### config.mk
export PLATFORM = asap7
export DESIGN_NAME = word_bitwise_pipe
export DESIGN_NICKNAME = d
export VERILOG_FILES = /design/src/rtl/word_bitwise_pkg.sv /design/src/rtl/word_bitwise_alu.sv /design/src/rtl/word_bitwise_pipe.sv
export SDC_FILE = /design/constraint.sdc
export NUM_CORES = 1
export LEC_CHECK = 0
export BUFFER_PORTS_ARGS = -buffer_cell BUFx3_ASAP7_75t_R
export CORE_AREA = 1.2 1.2 9.7 13.2
export CORNER = BC
export DETAILED_ROUTE_END_ITERATION = 12
export DIE_AREA = 0 0 10.9 14.4
export GPL_TIMING_DRIVEN = 0
export SETUP_SLACK_MARGIN = 40.0
export SLEW_MARGIN = 40
export SYNTH_ARGS = -nofsm -noshare
export SYNTH_HDL_FRONTEND = slang
export SYNTH_SLANG_ARGS = --single-unit
### constraint.sdc
# times in ps, capacitances in fF
create_clock -name clk -period 240 [get_ports clk]
set_input_delay 12 -clock clk [delete_from_list [all_inputs] [get_ports clk]]
set_output_delay 12 -clock clk [all_outputs]
set_load 5 [all_outputs]
### src/rtl/word_bitwise_pkg.sv
// word_bitwise_pkg
// Shared definitions for the word_bitwise_pipe block: opcode width and the
// opcode enumeration decoded by word_bitwise_alu.
// Opcode 7 is ACC when WORD_BITWISE_ACC_EN is defined, otherwise PASS.
package word_bitwise_pkg;

    localparam int OPW = 3;

    typedef enum logic [OPW-1:0] {
        OP_FUSED    = 3'd0,
        OP_AND      = 3'd1,
        OP_OR       = 3'd2,
        OP_XOR      = 3'd3,
        OP_XNOR     = 3'd4,
        OP_NOT      = 3'd5,
        OP_MUX      = 3'd6,
        OP_ACC_PASS = 3'd7
    } op_e;

endpackage

### src/rtl/word_bitwise_alu.sv
// word_bitwise_alu
// Purely combinational opcode decode sitting between the S1 and S2 stages of
// word_bitwise_pipe.
// Configuration macro: WORD_BITWISE_ACC_EN (opcode 7 = acc ^ (a & b));
// without it opcode 7 passes a through.
// Ports:
//   op     in  OPW  opcode (op_e encoding)
//   a,b,c  in  W    operands
//   acc    in  W    accumulator value; the pipe ties it to zero when the
//                   accumulator feature is not built
//   result out W    selected bitwise result
module word_bitwise_alu
    import word_bitwise_pkg::*;
#(
    parameter int W = 8
) (
    input  logic [OPW-1:0] op,
    input  logic [W-1:0]   a,
    input  logic [W-1:0]   b,
    input  logic [W-1:0]   c,
    input  logic [W-1:0]   acc,
    output logic [W-1:0]   result
);

    always_comb begin
        result = '0;
        case (op)
            OP_FUSED: result = ((a & b) ^ c) | ((~a & ~b) ~^ c);
            OP_AND:   result = a & b;
            OP_OR:    result = a | b;
            OP_XOR:   result = a ^ b;
            OP_XNOR:  result = a ~^ b;
            OP_NOT:   result = ~a;
            OP_MUX:   result = (a & c) | (b & ~c);
`ifdef WORD_BITWISE_ACC_EN
            OP_ACC_PASS: result = acc ^ (a & b);
`else
            // acc is held at zero in this build, so the XOR is a plain pass of a.
            OP_ACC_PASS: result = a ^ acc;
`endif
            default:  result = '0;
        endcase
    end

endmodule

### src/rtl/word_bitwise_pipe.sv
// word_bitwise_pipe
// Two-stage valid/ready pipeline computing a bitwise function of three
// W-bit operands. S1 registers opcode and operands, S2 registers the result
// and its all-zero flag. Full throughput, in-order, stall-safe.
// Configuration macro: WORD_BITWISE_ACC_EN adds a W-bit accumulator used by
// opcode 7 (ACC); without it opcode 7 is PASS and no accumulator exists.
// Ports:
//   clk          in   1    clock, rising edge
//   rst          in   1    asynchronous active-high reset
//   __in_valid   in   1    operand triple and opcode presented
//   __in_ready   out  1    block accepts the triple this cycle
//   __in_op      in   3    opcode
//   __in0..2     in   W    operands a, b, c
//   __out_valid  out  1    result presented
//   __out_ready  in   1    consumer takes the result this cycle
//   __out0       out  W    result word
//   __out_zero   out  1    __out0 is all zeros
module word_bitwise_pipe
    import word_bitwise_pkg::*;
#(
    parameter int W = 8
) (
    input  logic           clk,
    input  logic           rst,
    input  logic           __in_valid,
    output logic           __in_ready,
    input  logic [OPW-1:0] __in_op,
    input  logic [W-1:0]   __in0,
    input  logic [W-1:0]   __in1,
    input  logic [W-1:0]   __in2,
    output logic           __out_valid,
    input  logic           __out_ready,
    output logic [W-1:0]   __out0,
    output logic           __out_zero
);

    logic           s1_valid;
    logic [OPW-1:0] s1_op;
    logic [W-1:0]   s1_a;
    logic [W-1:0]   s1_b;
    logic [W-1:0]   s1_c;

    logic           s2_valid;
    logic [W-1:0]   s2_result;
    logic           s2_zero;

    logic           adv1;
    logic           adv2;
    logic [W-1:0]   alu_result;
    logic [W-1:0]   acc_value;

    // A stage may advance when it is empty or the stage after it is moving.
    assign adv2       = !s2_valid || __out_ready;
    assign adv1       = !s1_valid || adv2;
    assign __in_ready = adv1;

    assign __out_valid = s2_valid;
    assign __out0      = s2_result;
    assign __out_zero  = s2_zero;

    // S1: operand data only loads on a real acceptance so that idle cycles
    // do not disturb the captured operands.
    always_ff @(posedge clk or posedge rst) begin
        if (rst) begin
            s1_valid <= 1'b0;
            s1_op    <= '0;
            s1_a     <= '0;
            s1_b     <= '0;
            s1_c     <= '0;
        end else if (adv1) begin
            s1_valid <= __in_valid;
            if (__in_valid) begin
                s1_op <= __in_op;
                s1_a  <= __in0;
                s1_b  <= __in1;
                s1_c  <= __in2;
            end
        end
    end

    word_bitwise_alu #(
        .W (W)
    ) u_alu (
        .op     (s1_op),
        .a      (s1_a),
        .b      (s1_b),
        .c      (s1_c),
        .acc    (acc_value),
        .result (alu_result)
    );

    // S2: the result word only changes when a valid transaction moves in,
    // so __out0 keeps its last value while the stage is empty.
    always_ff @(posedge clk or posedge rst) begin
        if (rst) begin
            s2_valid  <= 1'b0;
            s2_result <= '0;
            s2_zero   <= 1'b1;
        end else if (adv2) begin
            s2_valid <= s1_valid;
            if (s1_valid) begin
                s2_result <= alu_result;
                s2_zero   <= ~|alu_result;
            end
        end
    end

`ifdef WORD_BITWISE_ACC_EN
    logic [W-1:0] acc_q;

    // The accumulator updates at the same edge an ACC result enters S2, so
    // a following ACC op already sitting in S1 sees the new value on the
    // next cycle; back-to-back ACC ops chain without extra forwarding.
    always_ff @(posedge clk or posedge rst) begin
        if (rst) begin
            acc_q <= '0;
        end else if (adv2 && s1_valid && (s1_op == OP_ACC_PASS)) begin
            acc_q <= alu_result;
        end
    end

    assign acc_value = acc_q;
`else
    assign acc_value = '0;
`endif

endmodule

* Word-level counts from Yosys, hierarchy flattened
Cells that the tools add are included.
** Cells by class
- Reduce and logical (&&, ||, !) cells :: 9
- $add $sub $neg :: 0
- Multiplexer cells :: 1
- Bitwise logic cells :: 14
- Equality and inequality tests :: 7
- Divide/modulo/power cells :: 0
- $mul :: 0
- Shift operators :: 0
- Order comparisons :: 0
** Operators with widths (number)
- $pmux 8 s8 :: 1
- $and 8x8->8 :: 4
- $not 8->8 :: 3
- $or 8x8->8 :: 3
- $xnor 8x8->8 :: 2
- $xor 8x8->8 :: 2
- $eq 3x3->1 const B :: 4
- $reduce_or 8->1 :: 1
- $eq 3x2->1 const B :: 2
- $reduce_and 2->1 :: 2
- $eq 3x1->1 const B :: 1
- $logic_not 1->1 :: 3
- $logic_not 3->1 :: 1
- $logic_or 1x1->1 :: 2
** Word-level totals
- Register bits :: 38
- Latch bits :: 0
- Output and inout bits :: 11
- Memory bits (writable) :: 0
- Logic and storage cells :: 39
- Bits of input ports :: 31
- Memories kept :: 0
- ROM bits :: 0

* Logic depth before layout (Yosys ltp)
Gate-level depths: netlist of the first run.
- Depth after elaboration :: 7
- Depth in mapped cells :: 9

* By module
Synthesis of the first run repeated with hierarchy kept, for this count alone.
** Second synthesis, totals
- Cells, all modules :: 289
- Area, all modules :: 38.112 um^2
** By module, submodules not included
- word_bitwise_pipe :: area an instance 24.742 um^2, instances 1, cells each 166
- word_bitwise_alu :: area an instance 13.370 um^2, instances 1, cells each 123

* Worst setup path after synthesis of the first run
OpenSTA, ideal clock, no wires.
- Path type :: reg2reg
- Start :: reg s1_op[0]
- End :: reg s2_zero, in the netlist __out_zero
- Path buffers :: 1
- Library setup time :: 14.7 ps
- Stages on the path, launching flop included :: 9
- Arrival :: 197.7 ps
- Slack :: 27.6 ps
- Clock period less this slack :: 212.4 ps
- Cell sequence :: DFFASRHQNx1 -> INVx2 -> BUFx3 -> OR4x1 -> OA211x2 -> OA22x2 -> OAI21x1 -> AND4x1 -> AO22x2
** Between the ends
- Longest elaborated chain between the ends :: 4
- Elaborated cells on any way between the ends :: 11
- Classes of those cells :: eq/ne (7); mux (1); reduce/logical (3)
** Ends and longest elaborated chain
- from (decl) :: line word_bitwise_pipe.sv:38 : logic [OPW-1:0] s1_op;
- from (signal assigned) :: line word_bitwise_pipe.sv:73 : s1_op <= __in_op;
- $eq 3x3->1, or another cell as far along :: line word_bitwise_alu.sv:27 : case (op)
- $pmux 8 s8 * :: line word_bitwise_alu.sv:27
- $reduce_or 8->1 * :: line word_bitwise_pipe.sv:103 : s2_zero <= ~|alu_result;
- $logic_not 1->1 * :: line word_bitwise_pipe.sv:103
- to (signal assigned) :: line word_bitwise_pipe.sv:103
- to (decl) :: line word_bitwise_pipe.sv:45 : logic s2_zero;
Mark *: on every way between the ends. The rest lies on a longest branch, timed or not.
A chain may end at the register's enable or synchronous reset.

* Worst setup path in the final report of the first run
- Start :: reg s1_op[2]
- End :: reg s2_zero, in the netlist __out_zero
Same word-level chain as after synthesis.

==> results of run 1 <==
==> cell families (layout without fill, tap and decap cells) <==
| family | after synthesis | after routing |
|---|---|---|
| DFF | 38 | 38 |
| other | 1 | 38 |
| AOI/OAI and AO/OA | 122 | 122 |
| buffers and inverters | 70 | 193 |
| xor gates and xnor gates | 5 | 5 |
| and+or+nand+nor | 71 | 71 |
==> path summary, 6_finish.rpt <==
check | start | end | slack (ps) | cells after the start
worst min register to register | __out0[0]$_DFFE_PP0P_ | __out0[0]$_DFFE_PP0P_ | 40 | 1
min in group asynchronous | rst | __out0[1]$_DFFE_PP0P_ | 8 | 3
worst min-delay path | __in2[0] | s1_c[0]$_DFFE_PP0P_ | 5 | 5
worst max register to register | s1_op[2]$_DFFE_PP0P_ | __out_zero$_DFFE_PP1P_ | 27 | 8
worst max-delay path | s1_op[2]$_DFFE_PP0P_ | __out_zero$_DFFE_PP1P_ | 27 | 8
max in group asynchronous | rst | __out_zero$_DFFE_PP1P_ | 183 | 3
==> repair_timing <==
action | 4_1_cts | 5_1_grt
setup endpoints to repair | 19 | 19
hold buffers | 58 | 0
cloned | 0 | 3
setup buffers | 11 | 3
resized for setup | 3 | 11
hold endpoints to repair | 50 | 0
pin swaps | 2 | 6
==> Yosys cell counts <==
cell type and instances:
OR5x1 4, AO22x2 1, AND2x2 6, AO221x1 3
OA211x2 12, INVx1 35, INVx2 1, BUFx2 24
BUFx12f 1, BUFx6f 2, DFFASRHQNx1 38, XNOR2x2 1
AND4x1 5, AND3x1 10, OR2x2 2, INVx3 1
AOI22x1 1, OAI21x1 10, AND5x1 1, AOI21x1 7
XOR2x2 4, OR4x1 11, OR3x1 9, NOR2x1 12
TIEHIx1 1, INVx4 1, BUFx3 3, AO21x1 49
OA22x2 4, BUFx4f 2, NAND2x1 11, OA21x2 35
==> power by group <==
part	total [mW]	internal, mW	switching, mW
registers	0.289	0.264	0.0244
logic	0.509	0.263	0.246
clock network	0.180	0.102	0.0783
==> flip-flops by register name, indices dropped and copies added, names as in the netlist <==
| register | flops |
|---|---|
| __out0 | 8 |
| __out_valid | 1 |
| __out_zero | 1 |
| s1_a | 8 |
| s1_b | 8 |
| s1_c | 8 |
| s1_op | 3 |
| s1_valid | 1 |
==> metrics by stage <==
step                      setup slack, ps  instance area (um2)  hold slack, ps  util, %  instances
after floorplan                      29.9                 40.6            7.66        -        344
after global placement               18.5                 46.6            20.6     47.7        470
after detailed placement             18.0                 46.6            21.0     47.7        470
after CTS                            28.6                 53.1            2.91     54.3        547
after global routing                 24.1                 53.8            2.94     55.0        553
final                                27.2                 53.8            4.63     55.0        553
==> layout make-up <==
type	instances	area (um2)
inverter	38	1.79
timing repair buffer	115	9.43
clock buffer	8	0.991
tap	86	2.51
multi-input combinational	198	20.0
sequential	38	14.4
tie	38	1.66
buffer	32	3.05
fill	583	44.0
==> critical path: cells and delay by family, from the launching register on <==
family	cells	cell delay, ps
compound gates	4	68
buf+inv	2	36
flops	1	44
simple gates	2	49
==> per-layer routing <==
| metal | track usage, % | vias up | share of wire [%] |
|---|---|---|---|
| M4 | 1.51 | 28 | 3.8 |
| M2 | 13.7 | 1865 | 35 |
| M5 | 2.74 | 0 | 4.1 |
| M1 | - | 1341 | - |
| M7 | 0 | - | 0 |
| M3 | 17.5 | 111 | 57 |
| M6 | 0 | 0 | 0 |
==> impl_metrics.toml, run 1 <==
[synthesis]
synth_cell_types = 32
yosys_warnings = 1
synth-simple-area-share_pct = 16.9
yosysSeqAreaShare_pct = 37.0
synth_top_area_share_pct = 37.0
synth_area_um2 = 38.9
synth_comb_area_leader = "compound AO/OA/AOI/OAI gates"
yosysTopAreaCell = "DFFASRHQNx1"
synthAdderAreaFrac_pct = 0
syn_area_per_cell_um2 = 0.127
yosys_register_bits = 38
synth_compound_area_share_pct = 32.2
synth_area_leaders = "DFFASRHQNx1, AO21x1, OA21x2"
synthCells = 307
synth_xor_area_share_pct = 2.06

[route]
post_drt_wl_per_cell_um = 1.73
via_per_inst = 6.05
route.vias.total = 3345
dr.pass1.iters = 4
drc_errors = 0
dr.first_iter.drc_count = 56
routed_wl_um = 956
wl_m4_um = 36
wl_m3_um = 545
ant_nets = 0
wl_m2_um = 335

[run_status]
status = "complete, no violations"

[placed_design]
io_buffer_count = 40
hpwlAfterDp_um = 690
routabilityCongestion = 0.533

[finish]
nets = 497
layout_common_cells = "BUFx2, BUFx3, AO21x1, DFFASRHQNx1, TIEHIx1"
antenna_cells = 0
layout.cells.most_common = "BUFx2"
drive_gt1_share_pct = 48.2
areaGrowthSynthToFinish_pct = 38.2

[clock_network]
htree_num_levels = 2
cts.sinks = 38
clockBufferDepth = 2
worstSkewPairLatency_ps = 42
cts-buffers-inserted = 5
root_buffer = "BUFx4"
path_clk_slew_ps = 17
cts_tree = "done"

[grt]
grt-ovfl-total = 0
grt_pass1_wl_um = 1520
grt_max_degree = 39
grt.total_usage_pct = 7.40
grt_pass1_vias = 3309

[critical_path]
end_kind = "register"
start_kind = "register"
cp_max_fo = 8
cpPeakStageDelay_ps = 44
path_class = "reg -> reg"
cp.arrival_ps = 242
crit_slowest_cell = "DFFASRHQNx1"
cp_common_cell = "BUFx6f"
path_cells = "BUFx6f > BUFx6f > OR4x1 > OA211x2 > OA22x2 > OAI21x1 > AND4x1 > AO22x2"
required_ps = 269

[floorplan]
rows = 43
ios = 42
die_height_um = 14.4
start_util_pct = 39.8
die_area_um2 = 157
die_w_um = 10.9
placeableCoreArea_um2 = 97.8

[sta]
period_needed_ps = 213
finalSetupTns_ps = 0
hold_viol = 0
final_max_slew_viol_count = 0
rsz0062_at_grt = "yes"
maxSlewHeadroom_pct = 60.6
skew_ps = 2.21
timing.fmax_mhz = 4700
setup_viol = 0
finalCritPeriodShare_pct = 88.7
tightest_slew_ps = 126

[pwr]
fin_total_pwr_mw = 0.978
worst_ir_drop_vdd_v = 0.00571
leakagePower_nw = 28.3
p_per_area_nw_per_um2 = 18200

[worst_hold_path]
hp-class = "in -> reg"

[run]
max_cap_violations = 0
Power figures use the tool's default switching activity.
==> run 2: changes to the inputs <==
Settings changed: CORE_AREA 1.2 1.2 9.7 13.2 to 1.2 1.2 11.2 11.4, DIE_AREA 0 0 10.9 14.4 to 0 0 12.4 12.6, PLACE_DENSITY set to 0.58, SKIP_LAST_GASP set to 1.
==> impl_metrics.toml, run 2 (synthesis gave the netlist of run 1 again) <==
[run_status]
status = "complete, no violations"

[clock_network]
clockBufferDepth = 2
cts.sinks = 38
worstSkewPairLatency_ps = 40
root_buffer = "BUFx2"
cts-buffers-inserted = 5
cts_tree = "done"
path_clk_slew_ps = 26
htree_num_levels = 2

[grt]
grt-ovfl-total = 0
grt_use_m3_pct = 15.5
grt_pass1_wl_um = 1490
grtUsagem4_pct = 2.14
grt_pass1_vias = 3223
grt-busiest-layer = "M2"
grtUsagem2_pct = 16.0
grt_max_degree = 39
grt.total_usage_pct = 7.42

[route]
route.vias.total = 3388
wl_m4_um = 68
dr.first_iter.drc_count = 91
via_per_inst = 6.26
post_drt_wl_per_cell_um = 1.72
drc_errors = 0
dr.pass1.iters = 4
wl_m3_um = 479
wl_m2_um = 347
ant_nets = 0
routed_wl_um = 930

[sta]
maxSlewHeadroom_pct = 62.1
tightest_slew_ps = 121
rsz0062_at_grt = "yes"
finalCritPeriodShare_pct = 89.9
skew_ps = 2.88
hold_viol = 0
setup_viol = 0
period_needed_ps = 216
fin_ws_ps = 24.2
timing.fmax_mhz = 4630
whs_ps = 2.81
final_max_slew_viol_count = 0
finalSetupTns_ps = 0

[critical_path]
cpPeakStageDelay_ps = 57
cp.arrival_ps = 245
required_ps = 269
crit_buf_inv = 3
cp_max_fo = 4
cp_top_family = "compound AO/OA/AOI/OAI gates"
cp_common_cell = "AO21x1"
r2r_cells = 9
end_kind = "register"
path_class = "reg -> reg"
path_cells = "INVx2 > BUFx3 > BUFx6f > AO21x1 > AO221x1 > AO21x1 > AO21x1 > AND4x1 > AO22x2"
start_kind = "register"
crit_slowest_cell = "DFFASRHQNx1"
crit_cells = 9

[pwr]
p_per_area_nw_per_um2 = 18000
power.switching_mw = 0.352
fin_total_pwr_mw = 0.961
pwr-share-comb_pct = 53.1
worst_ir_drop_vdd_v = 0.00512
p_sw_share_pct = 36.6
clock_power_share_pct = 16.9
leakagePower_nw = 28.4
seq_power_share_pct = 30.0
p_int_mw = 0.609

[finish]
nets = 497
design_area_um2 = 53.5
fin_cells = 541
antenna_cells = 0
areaGrowthSynthToFinish_pct = 37.3
final_util_pct = 53.9
layout.cells.most_common = "BUFx2"
layout_common_cells = "BUFx2, BUFx3, AO21x1, DFFASRHQNx1, TIEHIx1"
drive_gt1_share_pct = 48.4

[floorplan]
ios = 42
die_area_um2 = 156
die_height_um = 12.6
die_w_um = 12.4
placeableCoreArea_um2 = 99.3
start_util_pct = 39.2
rows = 37

[placed_design]
placed_area_um2 = 46.3
pre_cts_slack_ps = 16.2
routabilityCongestion = 0.589
hpwlAfterDp_um = 675
dp_cells = 458
io_buffer_count = 40

[worst_hold_path]
hold_depth = 3
hp-class = "in -> reg"

[run]
max_cap_violations = 0
## run 2: per-layer routing
layer | up-vias | part of all wire, %
M1 | 1341 | -
M2 | 1842 | 37
M5 | 0 | 3.8
M7 | - | 0
M3 | 171 | 52
M4 | 34 | 7.3
M6 | 0 | 0
## run 2: power by group through the flow
stage	clock network (mW)	logic [mW]	registers, mW
finish	0.162	0.510	0.289
global route	0.169	0.532	0.291
CTS	0.164	0.501	0.289
detailed placement	0	0.449	0.298
global placement	0	0.446	0.297
floorplan	0	0.371	0.293
## run 2: path summary, 6_finish.rpt
check	start	end	slack, ps
hold reg to reg	__out0[0]$_DFFE_PP0P_	__out0[0]$_DFFE_PP0P_	40
max in group asynchronous	rst	__out_zero$_DFFE_PP1P_	189
setup reg to reg	s1_op[0]$_DFFE_PP0P_	__out_zero$_DFFE_PP1P_	24
setup / recovery	s1_op[0]$_DFFE_PP0P_	__out_zero$_DFFE_PP1P_	24
hold / removal	__in_valid	s1_a[5]$_DFFE_PP0P_	3
min in group asynchronous	rst	__out0[5]$_DFFE_PP0P_	4
## run 2: timing repair
item                       4_1_cts  5_1_grt
resized for setup               14        5
setup buffers                   13        3
setup endpoints to repair       19       20
hold buffers                    58        0
cloned                           1        0
pin swaps                        2        4
hold endpoints to repair        65        0
## run 2: area by class of cell
class,instances,area (um2)
clock buffer,8,0.846
timing repair buffer,115,9.54
inverter,38,1.81
tap,74,2.16
sequential,38,14.4
multi-input combinational,198,20.0
buffer,32,3.08
tie,38,1.66
fill,598,45.8
## run 2: worst register-to-register path, stage by stage (launching register included)
cell         delay [ps]
DFFASRHQNx1          57
INVx2                16
BUFx3                18
BUFx6f               13
AO21x1               13
AO221x1              18
AO21x1               14
AO21x1               16
AND4x1               24
AO22x2               16
==> run 3: changes to the inputs <==
Settings changed: CTS_BUF_LIST set to BUFx4_ASAP7_75t_R BUFx8_ASAP7_75t_R.
==> impl_metrics.toml, run 3 (synthesis gave the netlist of run 1 again) <==
[clock_network]
cts-buffers-inserted = 5
cts.sinks = 38
worstSkewPairLatency_ps = 41
clockBufferDepth = 2
htree_num_levels = 2
path_clk_slew_ps = 18
cts_tree = "done"
root_buffer = "BUFx4"

[critical_path]
path_class = "reg -> reg"
rr_endpoint = "__out_zero$_DFFE_PP1P_"
cpPeakStageDelay_ps = 55
start_kind = "register"
cp_max_fo = 4
cp_common_cell = "AO21x1"
crit_slowest_cell = "DFFASRHQNx1"
ff2ff_setup_slack_ps = 24
rr_startpoint = "s1_op[0]$_DFFE_PP0P_"
path_cells = "INVx2 > BUFx3 > BUFx3 > AO21x1 > AO221x1 > AO21x1 > AO21x1 > AND4x1 > AO22x2"
r2r_cells = 9
end_kind = "register"
required_ps = 270
cp.arrival_ps = 246

[sta]
tightest_slew_ps = 123
setup_viol = 0
skew_ps = 2.08
rsz0062_at_grt = "yes"
whs_ps = 2.82
period_needed_ps = 216
hold_viol = 0
maxSlewHeadroom_pct = 61.4
finalCritPeriodShare_pct = 90.1
final_max_slew_viol_count = 0
timing.fmax_mhz = 4620
finalSetupTns_ps = 0

[floorplan]
die_w_um = 12.4
rows = 37
placeableCoreArea_um2 = 99.3
die_height_um = 12.6
die_area_um2 = 156
ios = 42
start_util_pct = 39.2

[worst_hold_path]
hp-class = "in -> reg"
min_from = "__in_valid"
whs_endpoint = "s1_op[2]$_DFFE_PP0P_"
hold_depth = 3

[finish]
drive_gt1_share_pct = 47.8
layout.cells.most_common = "BUFx2"
design_area_um2 = 52.9
layout_common_cells = "BUFx2, BUFx3, AO21x1, DFFASRHQNx1, TIEHIx1"
nets = 494
areaGrowthSynthToFinish_pct = 35.8
antenna_cells = 0
final_util_pct = 53.3

[grt]
grt.total_usage_pct = 7.40
grt-ovfl-total = 0
grt_max_degree = 39
grt_pass1_vias = 3206
grt_pass1_wl_um = 1500

[route]
routed_wl_um = 932
dr.first_iter.drc_count = 84
post_drt_wl_per_cell_um = 1.73
via_per_inst = 6.30
ant_nets = 0
drc_errors = 0
route.vias.total = 3391
dr.pass1.iters = 4

[placed_design]
placed_area_um2 = 46.3
routabilityCongestion = 0.589
hpwlAfterDp_um = 675
io_buffer_count = 40

[pwr]
p_per_area_nw_per_um2 = 17900
fin_total_pwr_mw = 0.947
leakagePower_nw = 27.7
worst_ir_drop_vdd_v = 0.00519

[run]
max_cap_violations = 0

[run_status]
status = "complete, no violations"
run 3: critical path, delay by kind of cell, from the launching register on:
family	cells	cell delay (ps)
buffers and inverters	3	47
and+or+nand+nor	1	23
AOI/OAI and AO/OA	5	76
DFF	1	55
run 3: layer usage:
metal  part of all wire (%)  track usage [%]  vias up  wire length, um
M1                        -                -     1335                -
M7                        0                0        -                0
M6                        0                0        0                0
M4                      7.0             2.09       31               65
M2                       37             16.1     1881              346
M3                       52             15.4      144              485
M5                      3.5             2.39        0               33
run 3: layout make-up:
| cell class | instances | area, um2 |
|---|---|---|
| buffer | 32 | 3.00 |
| clock buffer | 7 | 0.787 |
| clock inverter | 1 | 0.0583 |
| fill | 595 | 46.4 |
| inverter | 38 | 1.76 |
| multi-input combinational | 198 | 20.0 |
| sequential | 38 | 14.4 |
| tap | 74 | 2.16 |
| tie | 38 | 1.66 |
| timing repair buffer | 112 | 9.08 |
run 3: worst max path at each step:
stage / from / to / depth (start not counted)
2_1_floorplan: s1_op[0]$_DFFE_PP0P_ / __out_zero$_DFFE_PP1P_ / 8
3_3_place_gp: s1_op[0]$_DFFE_PP0P_ / __out_zero$_DFFE_PP1P_ / 8
3_5_place_dp: s1_op[0]$_DFFE_PP0P_ / __out_zero$_DFFE_PP1P_ / 8
4_1_cts: s1_op[0]$_DFFE_PP0P_ / __out_zero$_DFFE_PP1P_ / 9
5_1_grt: s1_op[0]$_DFFE_PP0P_ / __out_zero$_DFFE_PP1P_ / 9
6_report: s1_op[0]$_DFFE_PP0P_ / __out_zero$_DFFE_PP1P_ / 9
run 3: per-stage QoR:
step	setup WS, ps	cells
finish	23.7	538
global route	18.8	538
floorplan	29.9	344
detailed placement	16.2	458
global placement	17.7	458
CTS	26.0	536
run 3: repair_timing:
action,CTS,global route
pin swaps,1,2
hold endpoints to repair,65,0
hold buffers,58,0
setup endpoints to repair,19,19
cloned,2,0
setup buffers,10,2
resized for setup,8,2
run 3: power by group:
part | total, mW | internal, mW | switching, mW
registers | 0.289 | 0.264 | 0.0252
logic | 0.498 | 0.256 | 0.242
clock network | 0.160 | 0.0797 | 0.0802
total | 0.947 | 0.600 | 0.347
